[src/rtl/arb_pkg.sv]
// Shared types and helpers for the grant-hold arbiter: FSM state encoding,
// default hold limit and index arithmetic used by the picker and the top.
package arb_pkg;

   typedef enum logic [1:0] {
      IDLE  = 2'd0,
      GRANT = 2'd1,
      GAP   = 2'd2
   } arb_state_e;

   localparam int DEF_MAX_HOLD = 8;

   function automatic int owner_w(input int n);
      return (n > 1) ? $clog2(n) : 1;
   endfunction

   // (a + b) mod n for operands already in [0, n), without a divider.
   function automatic int wrap_idx(input int a, input int b, input int n);
      int s;
      s = a + b;
      return (s >= n) ? (s - n) : s;
   endfunction

endpackage

[src/rtl/grant_hold_arbiter_pick.sv]
// Combinational daisy-chain pick over a rotated request vector; the rotation
// turns fixed priority into round-robin when rr_en is set.
module priority_pick
   import arb_pkg::*;
#(
   parameter int N = 4,
   parameter int W = owner_w(N)
) (
   input  logic [0:N-1] elig,
   input  logic [W-1:0] start,
   input  logic         rr_en,
   output logic [0:N-1] onehot,
   output logic [W-1:0] idx,
   output logic         valid
);

   logic [W-1:0] base;
   logic [0:N-1] rot;
   logic [0:N-1] pick;
   logic [0:N]   blocked;

   assign base       = rr_en ? start : '0;
   assign blocked[0] = 1'b0;

   genvar gi;
   generate
      for (gi = 0; gi < N; gi++) begin : g_chain
         logic [W-1:0] src_idx;
         logic [W-1:0] back_idx;

         always_comb begin
            src_idx  = W'(wrap_idx(gi, int'(base), N));
            back_idx = W'(wrap_idx(gi, N - int'(base), N));
            if (int'(back_idx) >= N) begin
               back_idx = '0;
            end
         end

         assign rot[gi]         = elig[src_idx];
         assign pick[gi]        = rot[gi] & ~blocked[gi];
         assign blocked[gi + 1] = blocked[gi] | rot[gi];
         assign onehot[gi]      = pick[back_idx];
      end
   endgenerate

   always_comb begin
      idx = '0;
      for (int k = 0; k < N; k++) begin
         if (pick[k]) begin
            idx = W'(wrap_idx(k, int'(base), N));
         end
      end
   end

   assign valid = blocked[N];

endmodule

[src/rtl/grant_hold_arbiter.sv]
// Shares one resource among N requesters: registered one-hot grant held until
// release or hold timeout, a dead cycle between owners, and per-requester lockout.
module grant_hold_arbiter
   import arb_pkg::*;
#(
   parameter int N        = 4,
   parameter int MAX_HOLD = DEF_MAX_HOLD,
   parameter int HOLD_W   = 4,
   localparam int OW      = owner_w(N)
) (
   input  logic          clk,
   input  logic          rst_n,
   input  logic          rr_en,
   input  logic [0:N-1]  req,
   output logic [0:N-1]  grant,
   output logic          busy,
   output logic [OW-1:0] owner,
   output logic          timeout
);

   localparam logic [HOLD_W-1:0] MAX_HOLD_C = HOLD_W'(MAX_HOLD);
   localparam logic [OW-1:0]     LAST_RST   = OW'(N - 1);

   arb_state_e        state_q, state_d;
   logic [0:N-1]      grant_q, grant_d;
   logic              busy_q, busy_d;
   logic [OW-1:0]     owner_q, owner_d;
   logic              timeout_q, timeout_d;
   logic [HOLD_W-1:0] hold_q, hold_d;
   logic [0:N-1]      mask_q, mask_d;
   logic [OW-1:0]     last_q, last_d;

   logic [0:N-1]      elig;
   logic [OW-1:0]     start_idx;
   logic [0:N-1]      pick_onehot;
   logic [OW-1:0]     pick_idx;
   logic              pick_valid;

   assign elig      = req & ~mask_q;
   assign start_idx = (last_q >= LAST_RST) ? '0 : last_q + 1'b1;

   priority_pick #(
      .N (N),
      .W (OW)
   ) u_pick (
      .elig   (elig),
      .start  (start_idx),
      .rr_en  (rr_en),
      .onehot (pick_onehot),
      .idx    (pick_idx),
      .valid  (pick_valid)
   );

   always_comb begin
      state_d   = state_q;
      grant_d   = grant_q;
      busy_d    = busy_q;
      owner_d   = owner_q;
      timeout_d = 1'b0;
      hold_d    = hold_q;
      last_d    = last_q;
      // Lockout lifts only once the requester has let go of req.
      mask_d    = mask_q & req;

      case (state_q)
         IDLE, GAP: begin
            if (pick_valid) begin
               state_d = GRANT;
               grant_d = pick_onehot;
               owner_d = pick_idx;
               busy_d  = 1'b1;
               hold_d  = HOLD_W'(1);
            end else begin
               state_d = IDLE;
               grant_d = '0;
               busy_d  = 1'b0;
            end
         end
         GRANT: begin
            if (!req[owner_q]) begin
               state_d = GAP;
               grant_d = '0;
               busy_d  = 1'b0;
               last_d  = owner_q;
            end else if ((MAX_HOLD != 0) && (hold_q == MAX_HOLD_C)) begin
               state_d         = GAP;
               grant_d         = '0;
               busy_d          = 1'b0;
               timeout_d       = 1'b1;
               mask_d[owner_q] = 1'b1;
               last_d          = owner_q;
            end else if (hold_q != '1) begin
               hold_d = hold_q + 1'b1;
            end
         end
         default: begin
            state_d = IDLE;
            grant_d = '0;
            busy_d  = 1'b0;
         end
      endcase
   end

   always_ff @(posedge clk or negedge rst_n) begin
      if (!rst_n) begin
         state_q   <= IDLE;
         grant_q   <= '0;
         busy_q    <= 1'b0;
         owner_q   <= '0;
         timeout_q <= 1'b0;
         hold_q    <= '0;
         mask_q    <= '0;
         last_q    <= LAST_RST;
      end else begin
         state_q   <= state_d;
         grant_q   <= grant_d;
         busy_q    <= busy_d;
         owner_q   <= owner_d;
         timeout_q <= timeout_d;
         hold_q    <= hold_d;
         mask_q    <= mask_d;
         last_q    <= last_d;
      end
   end

   assign grant   = grant_q;
   assign busy    = busy_q;
   assign owner   = owner_q;
   assign timeout = timeout_q;

endmodule

[config.mk]
export PLATFORM = ihp-sg13g2
export DESIGN_NAME = grant_hold_arbiter
export DESIGN_NICKNAME = d
export VERILOG_FILES = /design/src/rtl/arb_pkg.sv /design/src/rtl/grant_hold_arbiter_pick.sv /design/src/rtl/grant_hold_arbiter.sv
export SDC_FILE = /design/constraint.sdc
export NUM_CORES = 1
export LEC_CHECK = 0
export BUFFER_PORTS_ARGS = -buffer_cell sg13g2_buf_2
export CAP_MARGIN = 20
export CORE_AREA = 20 20 83 86
export CTS_CLUSTER_SIZE = 8
export DETAILED_ROUTE_END_ITERATION = 7
export DIE_AREA = 0 0 103 106
export HOLD_SLACK_MARGIN = 0.1
export PLACE_DENSITY = 0.89
export REMOVE_ABC_BUFFERS = 1
export SLEW_MARGIN = 20
export SYNTH_ARGS = -nofsm -noshare
export SYNTH_HDL_FRONTEND = slang
export SYNTH_SLANG_ARGS = --single-unit
[constraint.sdc]
create_clock -name clk -period 1.6 [get_ports clk]
set_input_delay 0.08 -clock clk [delete_from_list [all_inputs] [get_ports clk]]
set_output_delay 0.08 -clock clk [all_outputs]
set_load 0.02 [all_outputs]
Word level (Yosys, flattened, before mapping)
Cells that the tools add are included.

Add/sub/neg operators: 17. Multiply operators: 0. Div/mod/pow operators: 0. Order comparisons: 19. Eq/ne operators: 10. Shift-type cells: 0. Multiplexer cells: 68. Bitwise gates (word level): 22. Reduce and logical (&&, ||, !) cells: 7.

Operators by type and width (count): $ge 32x4->1 const B (3); $mux 4 (10); $ge 3x3->1 const B (12); $mux 2 (18); $not 2->3 (9); $mux 1 (26); $bmux 1 s2 (9); $pmux 4 s2 (2); $sub 2x1->2 const B (8); $add 3x4->5 const A (2); $and 4x4->4 (2); $ne 2x2->1 const B (4); $add 2x2->3 const A (2); $add 2x4->5 const A (1); $reduce_and 5->1 (1); $add 4x1->4 const B (1); $eq 4x4->1 const B (1); $ge 4x4->1 const B (1); $ne 4x4->1 const B (1); $not 4->4 (1); $or 4x4->4 (1); $pmux 2 s2 (1); $reduce_and 2->1 (2); $sub 3x2->4 const A (1); other kinds (18) (24).

Register bits after elaboration: 20. Bits in latches: 0. RAM bits: 0. ROM bits: 0. Logic and storage cells: 151. Memories kept: 0.

Logic depth before layout (Yosys ltp)
Gate-level depths: netlist of the first run.

Word-level depth: 19. Mapped depth: 7. Depth with buffers taken out: 6.

Modules after synthesis
From an unflattened synthesis of the first run, not the netlist that was laid out.

Cell total of the unflattened synthesis: 157. Area, all modules: 2344.0 um^2.

Modules (own cells, without submodules): grant_hold_arbiter (times used 1, cells an instance 87, area each 1611.1 um^2, seq. area each 930.8 um^2); priority_pick (times used 1, cells an instance 70, area each 732.8 um^2, seq. area each 0.0 um^2).

Least setup slack after synthesis of the first run
No wires, ideal clock.

Kind: register to register. Start: register last_q[1]. End: register owner_q[0] (netlist: owner[0]). Library setup time: 0.123 ns. Arrival: 1.018 ns. Slack: 0.459 ns. Cell stages (with the launch flop): 7. Buffers on the path: 0. Clock period less this slack: 1.141 ns. Cell sequence: dfrbpq_1 nor2b_1 o21ai_1 mux2_2 mux2_1 nand3_1 mux2_1.

Longest elaborated chain between the ends: 15. Elaborated cells on any way between the ends: 49. Those cells by class: add/sub (8); order compare (5); mux (22); bitwise (13); reduce/logical (1).

RTL lines: start, declared (line grant_hold_arbiter.sv:31) `logic [OW-1:0] last_q, last_d;`; start signal, assigned (line grant_hold_arbiter.sv:122) `last_q <= last_d;`; $add 2x1->2 / $ge 2x2->1 (equally long branches) (line grant_hold_arbiter.sv:40) `assign start_idx = (last_q >= LAST_RST) ? '0 : last_q + 1'b1;`; $mux 2 * (line grant_hold_arbiter.sv:40); $mux 2 * (line grant_hold_arbiter_pick.sv:22) `assign base = rr_en ? start : '0;`; $add 1x2->3 (line arb_pkg.sv:20) `s = a + b;`; $ge 3x3->1 / $sub 2x1->2 (equally long branches) (line arb_pkg.sv:21) `return (s >= n) ? (s - n) : s;`; $mux 2 (line arb_pkg.sv:21); $not 2->3 (implied by the code) (line grant_hold_arbiter_pick.sv:39) `assign rot[gi] = elig[src_idx];`; $bmux 1 s2 (line grant_hold_arbiter_pick.sv:39); $mux 1 (implied by the code) (2 in a row) (line grant_hold_arbiter_pick.sv:39); $or 1x1->1 (line grant_hold_arbiter_pick.sv:41) `assign blocked[gi + 1] = blocked[gi] | rot[gi];`; $not 1->1 / $or 1x1->1 (equally long branches) (line grant_hold_arbiter_pick.sv:40, grant_hold_arbiter_pick.sv:41); $and 1x1->1 / $not 1->1 (equally long branches) (line grant_hold_arbiter_pick.sv:40) `assign pick[gi] = rot[gi] & ~blocked[gi];`; $mux 2 / $and 1x1->1 (equally long branches) (line grant_hold_arbiter_pick.sv:49, grant_hold_arbiter_pick.sv:40); $mux 2 (line grant_hold_arbiter_pick.sv:49) `if (pick[k]) begin`; end signal, assigned (line grant_hold_arbiter.sv:118) `owner_q <= owner_d;`; end, declared (line grant_hold_arbiter.sv:27) `logic [OW-1:0] owner_q, owner_d;`.

Every way passes the cells marked *; elsewhere a longest branch is shown, timed or not. The select of a mux whose other input is x is not followed. A chain may end at the register's enable or synchronous reset.

Worst setup path in the final report of the first run
Start: input port req[2] (netlist bit). End: register grant_q, in the netlist grant[2].

Longest elaborated chain between the ends: 13. Elaborated cells on any way between the ends: 32. Those cells by class: eq/ne (1); mux (21); bitwise (10).

RTL lines: start, declared (line grant_hold_arbiter.sv:14) `input logic [0:N-1] req,`; $and 4x4->4 (line grant_hold_arbiter.sv:39) `assign elig = req & ~mask_q;`; $bmux 1 s2 (line grant_hold_arbiter_pick.sv:39); $mux 1 (implied by the code) (2 in a row) (line grant_hold_arbiter_pick.sv:39); $or 1x1->1 (2 in a row) (line grant_hold_arbiter_pick.sv:41); $not 1->1 (line grant_hold_arbiter_pick.sv:40); $and 1x1->1 (line grant_hold_arbiter_pick.sv:40); $bmux 1 s2 (line grant_hold_arbiter_pick.sv:42) `assign onehot[gi] = pick[back_idx];`; $mux 1 (implied by the code) (2 in a row) (line grant_hold_arbiter_pick.sv:42); $mux 4 (line grant_hold_arbiter.sv:67) `if (pick_valid) begin`; $pmux 4 s2 (line grant_hold_arbiter.sv:65) `case (state_q)`; end signal, assigned (line grant_hold_arbiter.sv:116) `grant_q <= grant_d;`; end, declared (line grant_hold_arbiter.sv:25) `logic [0:N-1] grant_q, grant_d;`.

Several ways; a longest one is shown, not always the timed one. The select of a mux whose other input is x is not followed.

==> results.json, run 1 <==
{
  "num_tap_cells": 0,
  "syn_area_um2": 2180,
  "synthXorXnorAreaFrac": 0,
  "synthMuxAreaShare": 0.104,
  "final-setup-viol-count": 0,
  "vias": 1090,
  "die_w_um": 103,
  "reg2reg_slack_ns": 0.30,
  "ios": 15,
  "p_total_uw": 1770,
  "rows": 16,
  "synth-compound-area-share": 0.145,
  "cts_tree": "done",
  "reg2reg_depth": 6,
  "drv_cap": 0,
  "tightest_slew_ns": 0.274,
  "final_cell_mix": "o21ai_1, dfrbpq_1, buf_2, nand2_1",
  "metal4_length_um": 161,
  "antenna_found_initial": 0,
  "place.gp.congestion": 0.511,
  "route.detailed.drc": 0,
  "crit_path_end_kind": "register",
  "synth_comb_area_leader": "simple AND/OR/NAND/NOR gates",
  "crit_arrival_ns": 1.42,
  "die_y_um": 106,
  "worstHoldStart": "rr_en",
  "grt_pass1_wl_mm": 6.36,
  "critical_path_class": "in2reg",
  "syn_to_final_growth_pct": 11.7,
  "cts_resized": 0,
  "fin_tns_setup_ns": 0,
  "cts_setup_buffers": 0,
  "drive_above_1_share": 0.171,
  "ir_worst_vdd_v": 0.00560,
  "clkSinkCount": 19,
  "hold_depth": 3,
  "path_clk_slew_ns": 0.06,
  "io_buffers": 14,
  "skew_ns": 0.0116,
  "grt_max_degree": 9,
  "synth_seq_cells": 19,
  "yosysWarningCount": 1,
  "slowest_delay_ns": 0.34,
  "drt-initial-drc-count": 101,
  "cts_hold_buffers": 4,
  "clk_path_buf_depth": 2,
  "insertion_delay_ns": 0.20,
  "holdPathEnd": "grant[1]",
  "max_freq_mhz": 754,
  "cts-root-buf": "buf_2",
  "overflow": 0,
  "final_nets": 178,
  "r2r-start": "last_q[1]",
  "die_area_um2": 10900,
  "hold_path_class": "in2reg",
  "start_util": 0.578,
  "yosysSeqAreaShare": 0.427,
  "ant_nets": 0,
  "drv_fanout": 0,
  "required_ns": 1.69,
  "cp-start-kind": "primary input",
  "fillers": 199,
  "finalHoldViolCount": 0,
  "synthSimpleGateAreaFrac": 0.287,
  "wl_metal3_mm": 1.71,
  "diodes": 0,
  "avgSynthCellArea_um2": 15.4,
  "fin_crit_ns": 1.33,
  "crit_slowest_cell": "dlygate4sd3_1",
  "wl_per_cell_um": 22.3,
  "hpwl_mm": 3.01,
  "powerDensity_nw_per_um2": 728,
  "netlist_instances": 142,
  "wl_metal2_mm": 1.93,
  "worst_path_most_repeated_cell": "mux2_2",
  "routed_wirelength_mm": 3.80,
  "cp_max_fo": 7,
  "slew_viol_final": 0,
  "regToRegEndpoint": "owner[0]",
  "outcome": "finished, final reports clean",
  "cts-htree-levels": 2,
  "grt_setup_unrepaired": "no",
  "track_usage": 0.0531,
  "min_period_over_period": 0.829,
  "numCtsBuffers": 5,
  "power_leakage_uw": 0.0961,
  "dr.pass1.iters": 4,
  "grt_pass1_vias": 1068,
  "crit_chain": "dlygate4sd3_1 > buf_2 > nor2b_1 > mux2_2 > mux2_2 > mux2_1 > o21ai_1 > a21o_1",
  "slew_headroom": 0.891,
  "yosysUniqueCellTypes": 27,
  "viasPerCell": 6.41,
  "fp.coreArea_um2": 3770
}
area by class of cell:
type	count	area, um2	share of cell area
multi-input combinational	112	1170	0.480
sequential	19	931	0.382
timing repair buffer	25	243	0.0998
clock buffer	5	45.4	0.0186
inverter	8	43.5	0.0179
clock inverter	1	5.44	0.00223
synthesized netlist by cell type (all sizes together):
library cell,n,share of area
dfrbpq,19,0.43
nand2,19,0.067
o21ai,19,0.079
nor2b,11,0.049
mux2,10,0.087
inv,8,0.020
nor2,8,0.027
nand3,6,0.025
nor3,6,0.025
a21o,5,0.029
nand2b,5,0.021
a21oi,4,0.017
a22oi,4,0.020
and3,3,0.017
buf,3,0.017
or2,3,0.014
and2,2,0.0083
nand3b,2,0.012
nand4,2,0.010
mux4,1,0.017
or3,1,0.0058
or4,1,0.0067
logic make-up (layout without fill, tap and decap cells):
group           after synthesis  count (layout)
simple gates                 69              69
compound gates               32              32
flops                        19              19
mux                          11              11
buf+inv                      11              39
critical path, delay by kind of cell:
kind                   cells  cell delay [ns]
buffers and inverters      2             0.42
AND/OR/NAND/NOR            1             0.21
AO/OA/AOI/OAI              2             0.19
multiplexers               3             0.53
worst max path at each step:
stage	startpoint	slack (ns)	cells past startpoint	end
detailed placement	last_q[1]	0.35	6	owner[0]
CTS	req[2]	0.28	8	grant[3]
floorplan	last_q[1]	0.46	6	owner[0]
global route	req[2]	0.22	8	grant[2]
global placement	last_q[1]	0.41	6	owner[0]
finish	req[2]	0.27	8	grant[2]
power breakdown:
part / total, uW / internal (uW) / switching [uW]
clock network: 167 / 64.0 / 103
registers: 942 / 844 / 98.6
logic: 664 / 306 / 358
state kept, by name, indices dropped and copies added, names as in the netlist:
| signal | cells |
|---|---|
| last_q | 2 |
| busy | 1 |
| mask_q | 4 |
| owner | 2 |
| state_q | 1 |
| grant | 4 |
| timeout | 1 |
| hold_q | 4 |
metal layers:
metal   up-vias  track usage  share of wire
Metal1      563            -              -
Metal2      483        0.137           0.51
Metal3       44       0.0826           0.45
Metal4        0     0.000460          0.042
Metal5        -            0              0
metrics by stage:
stage | worst slack [ns] | instance area [um2] | utilization | cells | hold slack (ns)
after floorplan | 0.459 | 2140 | - | 139 | 0.176
after global placement | 0.409 | 2320 | 0.615 | 160 | 0.255
after detailed placement | 0.350 | 2320 | 0.615 | 160 | 0.261
after CTS | 0.278 | 2440 | 0.646 | 170 | 0.101
after global routing | 0.220 | 2440 | 0.646 | 170 | 0.103
final | 0.274 | 2440 | 0.646 | 170 | 0.110
No activity file was read; power rests on OpenSTA's default activity.
==> run 2, diff against run 1 <==
- CORE_AREA: 20 20 83 86 -> unset
- CORE_MARGIN: unset -> 20
- CORE_UTILIZATION: unset -> 52
- DIE_AREA: 0 0 103 106 -> unset
- PLACE_DENSITY: 0.89 -> 0.88
- clock period: 1.6 -> 1.1 ns (I/O delays scaled with it)
==> run 2 against run 1 <==
The run now ends with negative setup slack unresolved. First-iteration DRC count up 28%. Utilization rose by 5.6 points. Final area up 12%. Routed wire length increased by 25%. Clock power up 48%. Clock-buffer cell count unchanged. Worst hold slack gained 0.099 ns.
==> results.json, run 2 (synthesis gave the netlist of run 1 again) <==
{
  "route.detailed.drc": 0,
  "numCtsBuffers": 5,
  "grt_pass1_wl_mm": 7.35,
  "ir_worst_vdd_v": 0.00754,
  "dr.pass1.iters": 4,
  "die_w_um": 105,
  "timing.final.ws_setup_ns": -0.128,
  "hold_path_class": "in2reg",
  "die_area_um2": 11000,
  "postLayoutCellArea_um2": 2730,
  "slew_headroom": 0.929,
  "path_clk_slew_ns": 0.07,
  "drive_above_1_share": 0.249,
  "place.gp.congestion": 0.517,
  "slew_viol_final": 0,
  "outcome": "finished, violations left",
  "cp_max_fo": 4,
  "final_cell_mix": "buf_1, buf_2, o21ai_1, dfrbpq_1, nand2_1",
  "seqPwrFrac": 0.472,
  "grt_pass1_vias": 1225,
  "power_switching_uw": 939,
  "diodes": 0,
  "drv_fanout": 0,
  "cts-root-buf": "buf_2",
  "required_ns": 1.17,
  "cts_tree": "done",
  "syn_to_final_growth_pct": 25.2,
  "clk_path_buf_depth": 2,
  "p_int_uw": 1920,
  "insertion_delay_ns": 0.19,
  "finish.utilization": 0.702,
  "pwr-share-clk": 0.086,
  "swShare": 0.329,
  "die_y_um": 105,
  "num_tap_cells": 0,
  "layout_commonest_cell": "buf_1",
  "max_freq_mhz": 814,
  "overflow": 0,
  "vias": 1307,
  "cp-start-kind": "register",
  "fin_crit_ns": 1.23,
  "p_comb_frac": 0.442,
  "violations": "negative setup slack",
  "grt_setup_unrepaired": "yes",
  "post_dp_cell_area_um2": 2440,
  "routed_wirelength_mm": 4.73,
  "ant_nets": 0,
  "grt_max_degree": 9,
  "start_util": 0.561,
  "fp.coreArea_um2": 3890,
  "hpwl_mm": 3.50,
  "fillers": 172,
  "io_buffers": 14,
  "rows": 16,
  "skew_ns": 0.0116,
  "powerDensity_nw_per_um2": 1050,
  "crit_path_end_kind": "register",
  "final-setup-viol-count": 4,
  "crit_arrival_ns": 1.30,
  "track_usage": 0.0603,
  "antenna_found_initial": 0,
  "min_period_over_period": 1.12,
  "critical_path_class": "reg2reg",
  "tightest_slew_ns": 0.178,
  "viasPerCell": 6.63,
  "drt-initial-drc-count": 129,
  "finalHoldViolCount": 0,
  "final_nets": 205,
  "clkSinkCount": 19,
  "power_leakage_uw": 0.0918,
  "cts-htree-levels": 2,
  "ios": 15,
  "drv_cap": 0,
  "wl_per_cell_um": 24.0
}
-- run 2: cell count changes in the layout (fill, tap and decap cells not counted), sizes merged --
cell and delta:
dlygate4sd3 +2, buf +25
-- run 2: cell type report --
cell class | instances | area (um2) | share of cell area
timing repair buffer | 52 | 483 | 0.177
inverter | 8 | 43.5 | 0.0159
sequential | 19 | 936 | 0.343
clock buffer | 5 | 45.4 | 0.0166
multi-input combinational | 112 | 1220 | 0.446
clock inverter | 1 | 5.44 | 0.00199
-- run 2: final timing paths --
check / cells past startpoint / slack [ns] / startpoint / end
worst max-delay path: 6 / -0.13 / last_q[0] / grant[2]
worst min-delay path: 5 / 0.21 / rr_en / owner[1]
worst max register to register: 6 / -0.13 / last_q[0] / grant[2]
worst min register to register: 2 / 0.32 / grant[3] / grant[3]
max in group asynchronous: 3 / 0.42 / rst_n / grant[3]
min in group asynchronous: 2 / 0.46 / rst_n / last_q[1]
-- run 2: power groups by stage --
stage               sequential (uW)  combinational, uW  clock [uW]
floorplan                      1440                610           0
global placement               1340               1040           0
detailed placement             1340               1100           0
CTS                            1340               1150         252
global route                   1360               1370         274
finish                         1350               1260         247
-- run 2: repair_timing --
item,CTS,global route
gates cloned,0,0
hold buffers,6,0
gates resized for setup,7,13
pin swaps,1,7
endpoints found under the setup margin,8,11
setup buffers,5,5
hold endpoints to repair,8,0
-- run 2: stage by stage --
| step | total power (uW) | hold slack (ns) | TNS, ns | setup slack [ns] | instances |
|---|---|---|---|---|---|
| finish | 2860 | 0.209 | -0.370 | -0.128 | 197 |
| global route | 3010 | 0.229 | -0.585 | -0.175 | 197 |
| CTS | 2740 | 0.195 | -0.0401 | -0.0370 | 193 |
| detailed placement | 2440 | 0.246 | -0.0732 | -0.0319 | 176 |
| global placement | 2380 | 0.234 | 0 | 0.0244 | 176 |
| floorplan | 2050 | 0.151 | -0.0960 | -0.0407 | 139 |
-- run 2: worst max-delay path, stage by stage, from the launching register on --
cell	delay, ns
dfrbpq_2	0.22
nor2b_2	0.10
o21ai_1	0.17
mux2_2	0.24
mux2_1	0.15
o21ai_1	0.12
a21o_1	0.10
-- run 2: layer usage --
metal	track usage	up-vias	share of wire	routed length, um
Metal1	-	619	-	-
Metal2	0.163	605	0.52	2480
Metal3	0.0884	81	0.40	1910
Metal4	0	2	0.070	332
Metal5	0	-	0.0015	7
==> run 3, diff against run 2 <==
--- a/config.mk
+++ b/config.mk
@@ -11,2 +11,3 @@
 export CORE_UTILIZATION = 52
+export CTS_BUF_LIST = sg13g2_buf_16
 export CTS_CLUSTER_SIZE = 8
==> constraint.sdc (replaced) <==
create_clock -name clk -period 1.1 [get_ports clk]
set_input_delay 0 -clock clk [delete_from_list [all_inputs] [get_ports clk]]
set_output_delay 0 -clock clk [all_outputs]
set_load 0.02 [all_outputs]
==> run 3 against run 2 <==
The run still ends with negative setup slack unresolved. Fmax increased by 7.4%. Sequential power is essentially flat. Final area rose by 4.9%. Routed wire length fell by 2.1%. Flip-flop and latch count unchanged. Critical path type unchanged. Highest routed layer unchanged.
==> results.json, run 3 (synthesis gave the netlist of run 1 again) <==
{
  "num_tap_cells": 0,
  "regArea_um2": 936,
  "pwr-share-clk": 0.255,
  "crit_path_end_kind": "register",
  "p_int_uw": 2480,
  "grt_max_degree": 9,
  "power_leakage_uw": 0.0885,
  "antenna_found_initial": 0,
  "seqPwrFrac": 0.393,
  "p_comb_frac": 0.352,
  "hpwl_mm": 3.37,
  "clk_path_buf_depth": 2,
  "grt_pass1_wl_mm": 7.21,
  "layout_commonest_cell": "buf_1",
  "tightest_slew_ns": 0.181,
  "max_freq_mhz": 875,
  "numCtsBuffers": 5,
  "grt_pass1_vias": 1194,
  "cts-root-buf": "buf_16",
  "viasPerCell": 6.45,
  "reg2reg_depth": 6,
  "cp_max_fo": 4,
  "cts_tree": "done",
  "dr.pass1.iters": 4,
  "multi_input_area_um2": 1200,
  "finalHoldViolCount": 0,
  "min_period_over_period": 1.04,
  "clkSinkCount": 19,
  "ant_nets": 0,
  "final-setup-viol-count": 4,
  "final_nets": 205,
  "track_usage": 0.0604,
  "fp.coreArea_um2": 3890,
  "place_inst": 176,
  "start_util": 0.561,
  "rows": 16,
  "ios": 15,
  "fin_crit_ns": 1.14,
  "ir_worst_vdd_v": 0.00828,
  "io_buffers": 14,
  "fin_cells": 197,
  "drive_above_1_share": 0.234,
  "place.gp.congestion": 0.517,
  "die_w_um": 105,
  "drv_cap": 0,
  "slew_headroom": 0.928,
  "startpoint": "last_q[0]",
  "crit_arrival_ns": 1.16,
  "routed_wirelength_mm": 4.63,
  "swShare": 0.284,
  "powerDensity_nw_per_um2": 1210,
  "final_cell_mix": "buf_1, buf_2, o21ai_1, dfrbpq_1, nand2_1",
  "finish.utilization": 0.736,
  "cts-htree-levels": 2,
  "path_clk_slew_ns": 0.02,
  "power_switching_uw": 982,
  "drt-initial-drc-count": 110,
  "syn_to_final_growth_pct": 31.4,
  "hold_path_class": "in2async",
  "timing.final.ws_setup_ns": -0.0434,
  "required_ns": 1.11,
  "vias": 1270,
  "diodes": 0,
  "drv_fanout": 0,
  "violations": "negative setup slack",
  "wl_per_cell_um": 23.5,
  "critical_path_class": "reg2reg",
  "fillers": 166,
  "grt_setup_unrepaired": "yes",
  "pre_cts_ws_ns": -0.00705,
  "skew_ns": 0.00177,
  "insertion_delay_ns": 0.13,
  "outcome": "finished, violations left",
  "slew_viol_final": 0,
  "die_area_um2": 11000,
  "die_y_um": 105,
  "reg2reg_slack_ns": -0.04,
  "cp-start-kind": "register",
  "route.detailed.drc": 0,
  "regToRegEndpoint": "grant[2]",
  "r2r-start": "last_q[0]",
  "overflow": 0
}
[run 3: cell count changes in the layout (fill, tap and decap cells not counted), sizes merged]
cell         change
buf              +2
dlygate4sd3      -2
[run 3: through the flow]
| stage | instance area (um2) | total power (uW) | setup TNS [ns] | hold WS [ns] |
|---|---|---|---|---|
| floorplan | 2140 | 2050 | -0.0960 | 0.0956 |
| global placement | 2440 | 2380 | 0 | 0.179 |
| detailed placement | 2440 | 2430 | -0.00987 | 0.188 |
| CTS | 2770 | 3370 | -0.0611 | 0.106 |
| global route | 2860 | 3630 | -0.296 | 0.116 |
| finish | 2860 | 3460 | -0.0979 | 0.115 |
[run 3: worst max path at each step]
| stage | slack (ns) | endpoint | cells after the start |
|---|---|---|---|
| CTS | -0.02 | owner[0] | 6 |
| global route | -0.1 | grant[2] | 6 |
| finish | -0.04 | grant[2] | 6 |
| global placement | 0.02 | hold_q[1] | 7 |
| detailed placement | -0.007 | owner[0] | 6 |
| floorplan | -0.04 | owner[0] | 6 |
[run 3: per-layer routing]
metal   wire (um)  track usage  vias up
Metal3       1910       0.0914       56
Metal1          -            -      627
Metal5         34            0        -
Metal2       2330        0.159      584
Metal4        354     0.000452        3
[run 3: worst max-delay path: stages (launching register included)]
cell	delay [ns]
dfrbpq_2	0.19
nor2b_2	0.09
o21ai_1	0.15
mux2_2	0.23
mux2_1	0.14
o21ai_1	0.11
a21o_1	0.10
[run 3: power by group through the flow]
stage | Sequential, uW | Clock (uW) | Combinational (uW)
final | 1360 | 882 | 1220
after CTS | 1350 | 900 | 1120
after detailed placement | 1350 | 0 | 1080
after global placement | 1340 | 0 | 1040
after global routing | 1380 | 925 | 1330
after floorplan | 1440 | 0 | 610
[run 3: final cells by class]
class	instances	share of cell area
multi-input cells	112	0.420
flip-flops and latches	19	0.327
repair buffers	52	0.157
clock buffers	5	0.0792
inverters	8	0.0152
clock inverters	1	0.00190
[run 3: repair_timing]
action	CTS	global route
setup buffers	1	10
gates cloned	0	0
resized for setup	6	11
hold endpoints to repair	4	0
pin swaps	1	10
setup endpoints to repair	5	13
hold buffers	4	0
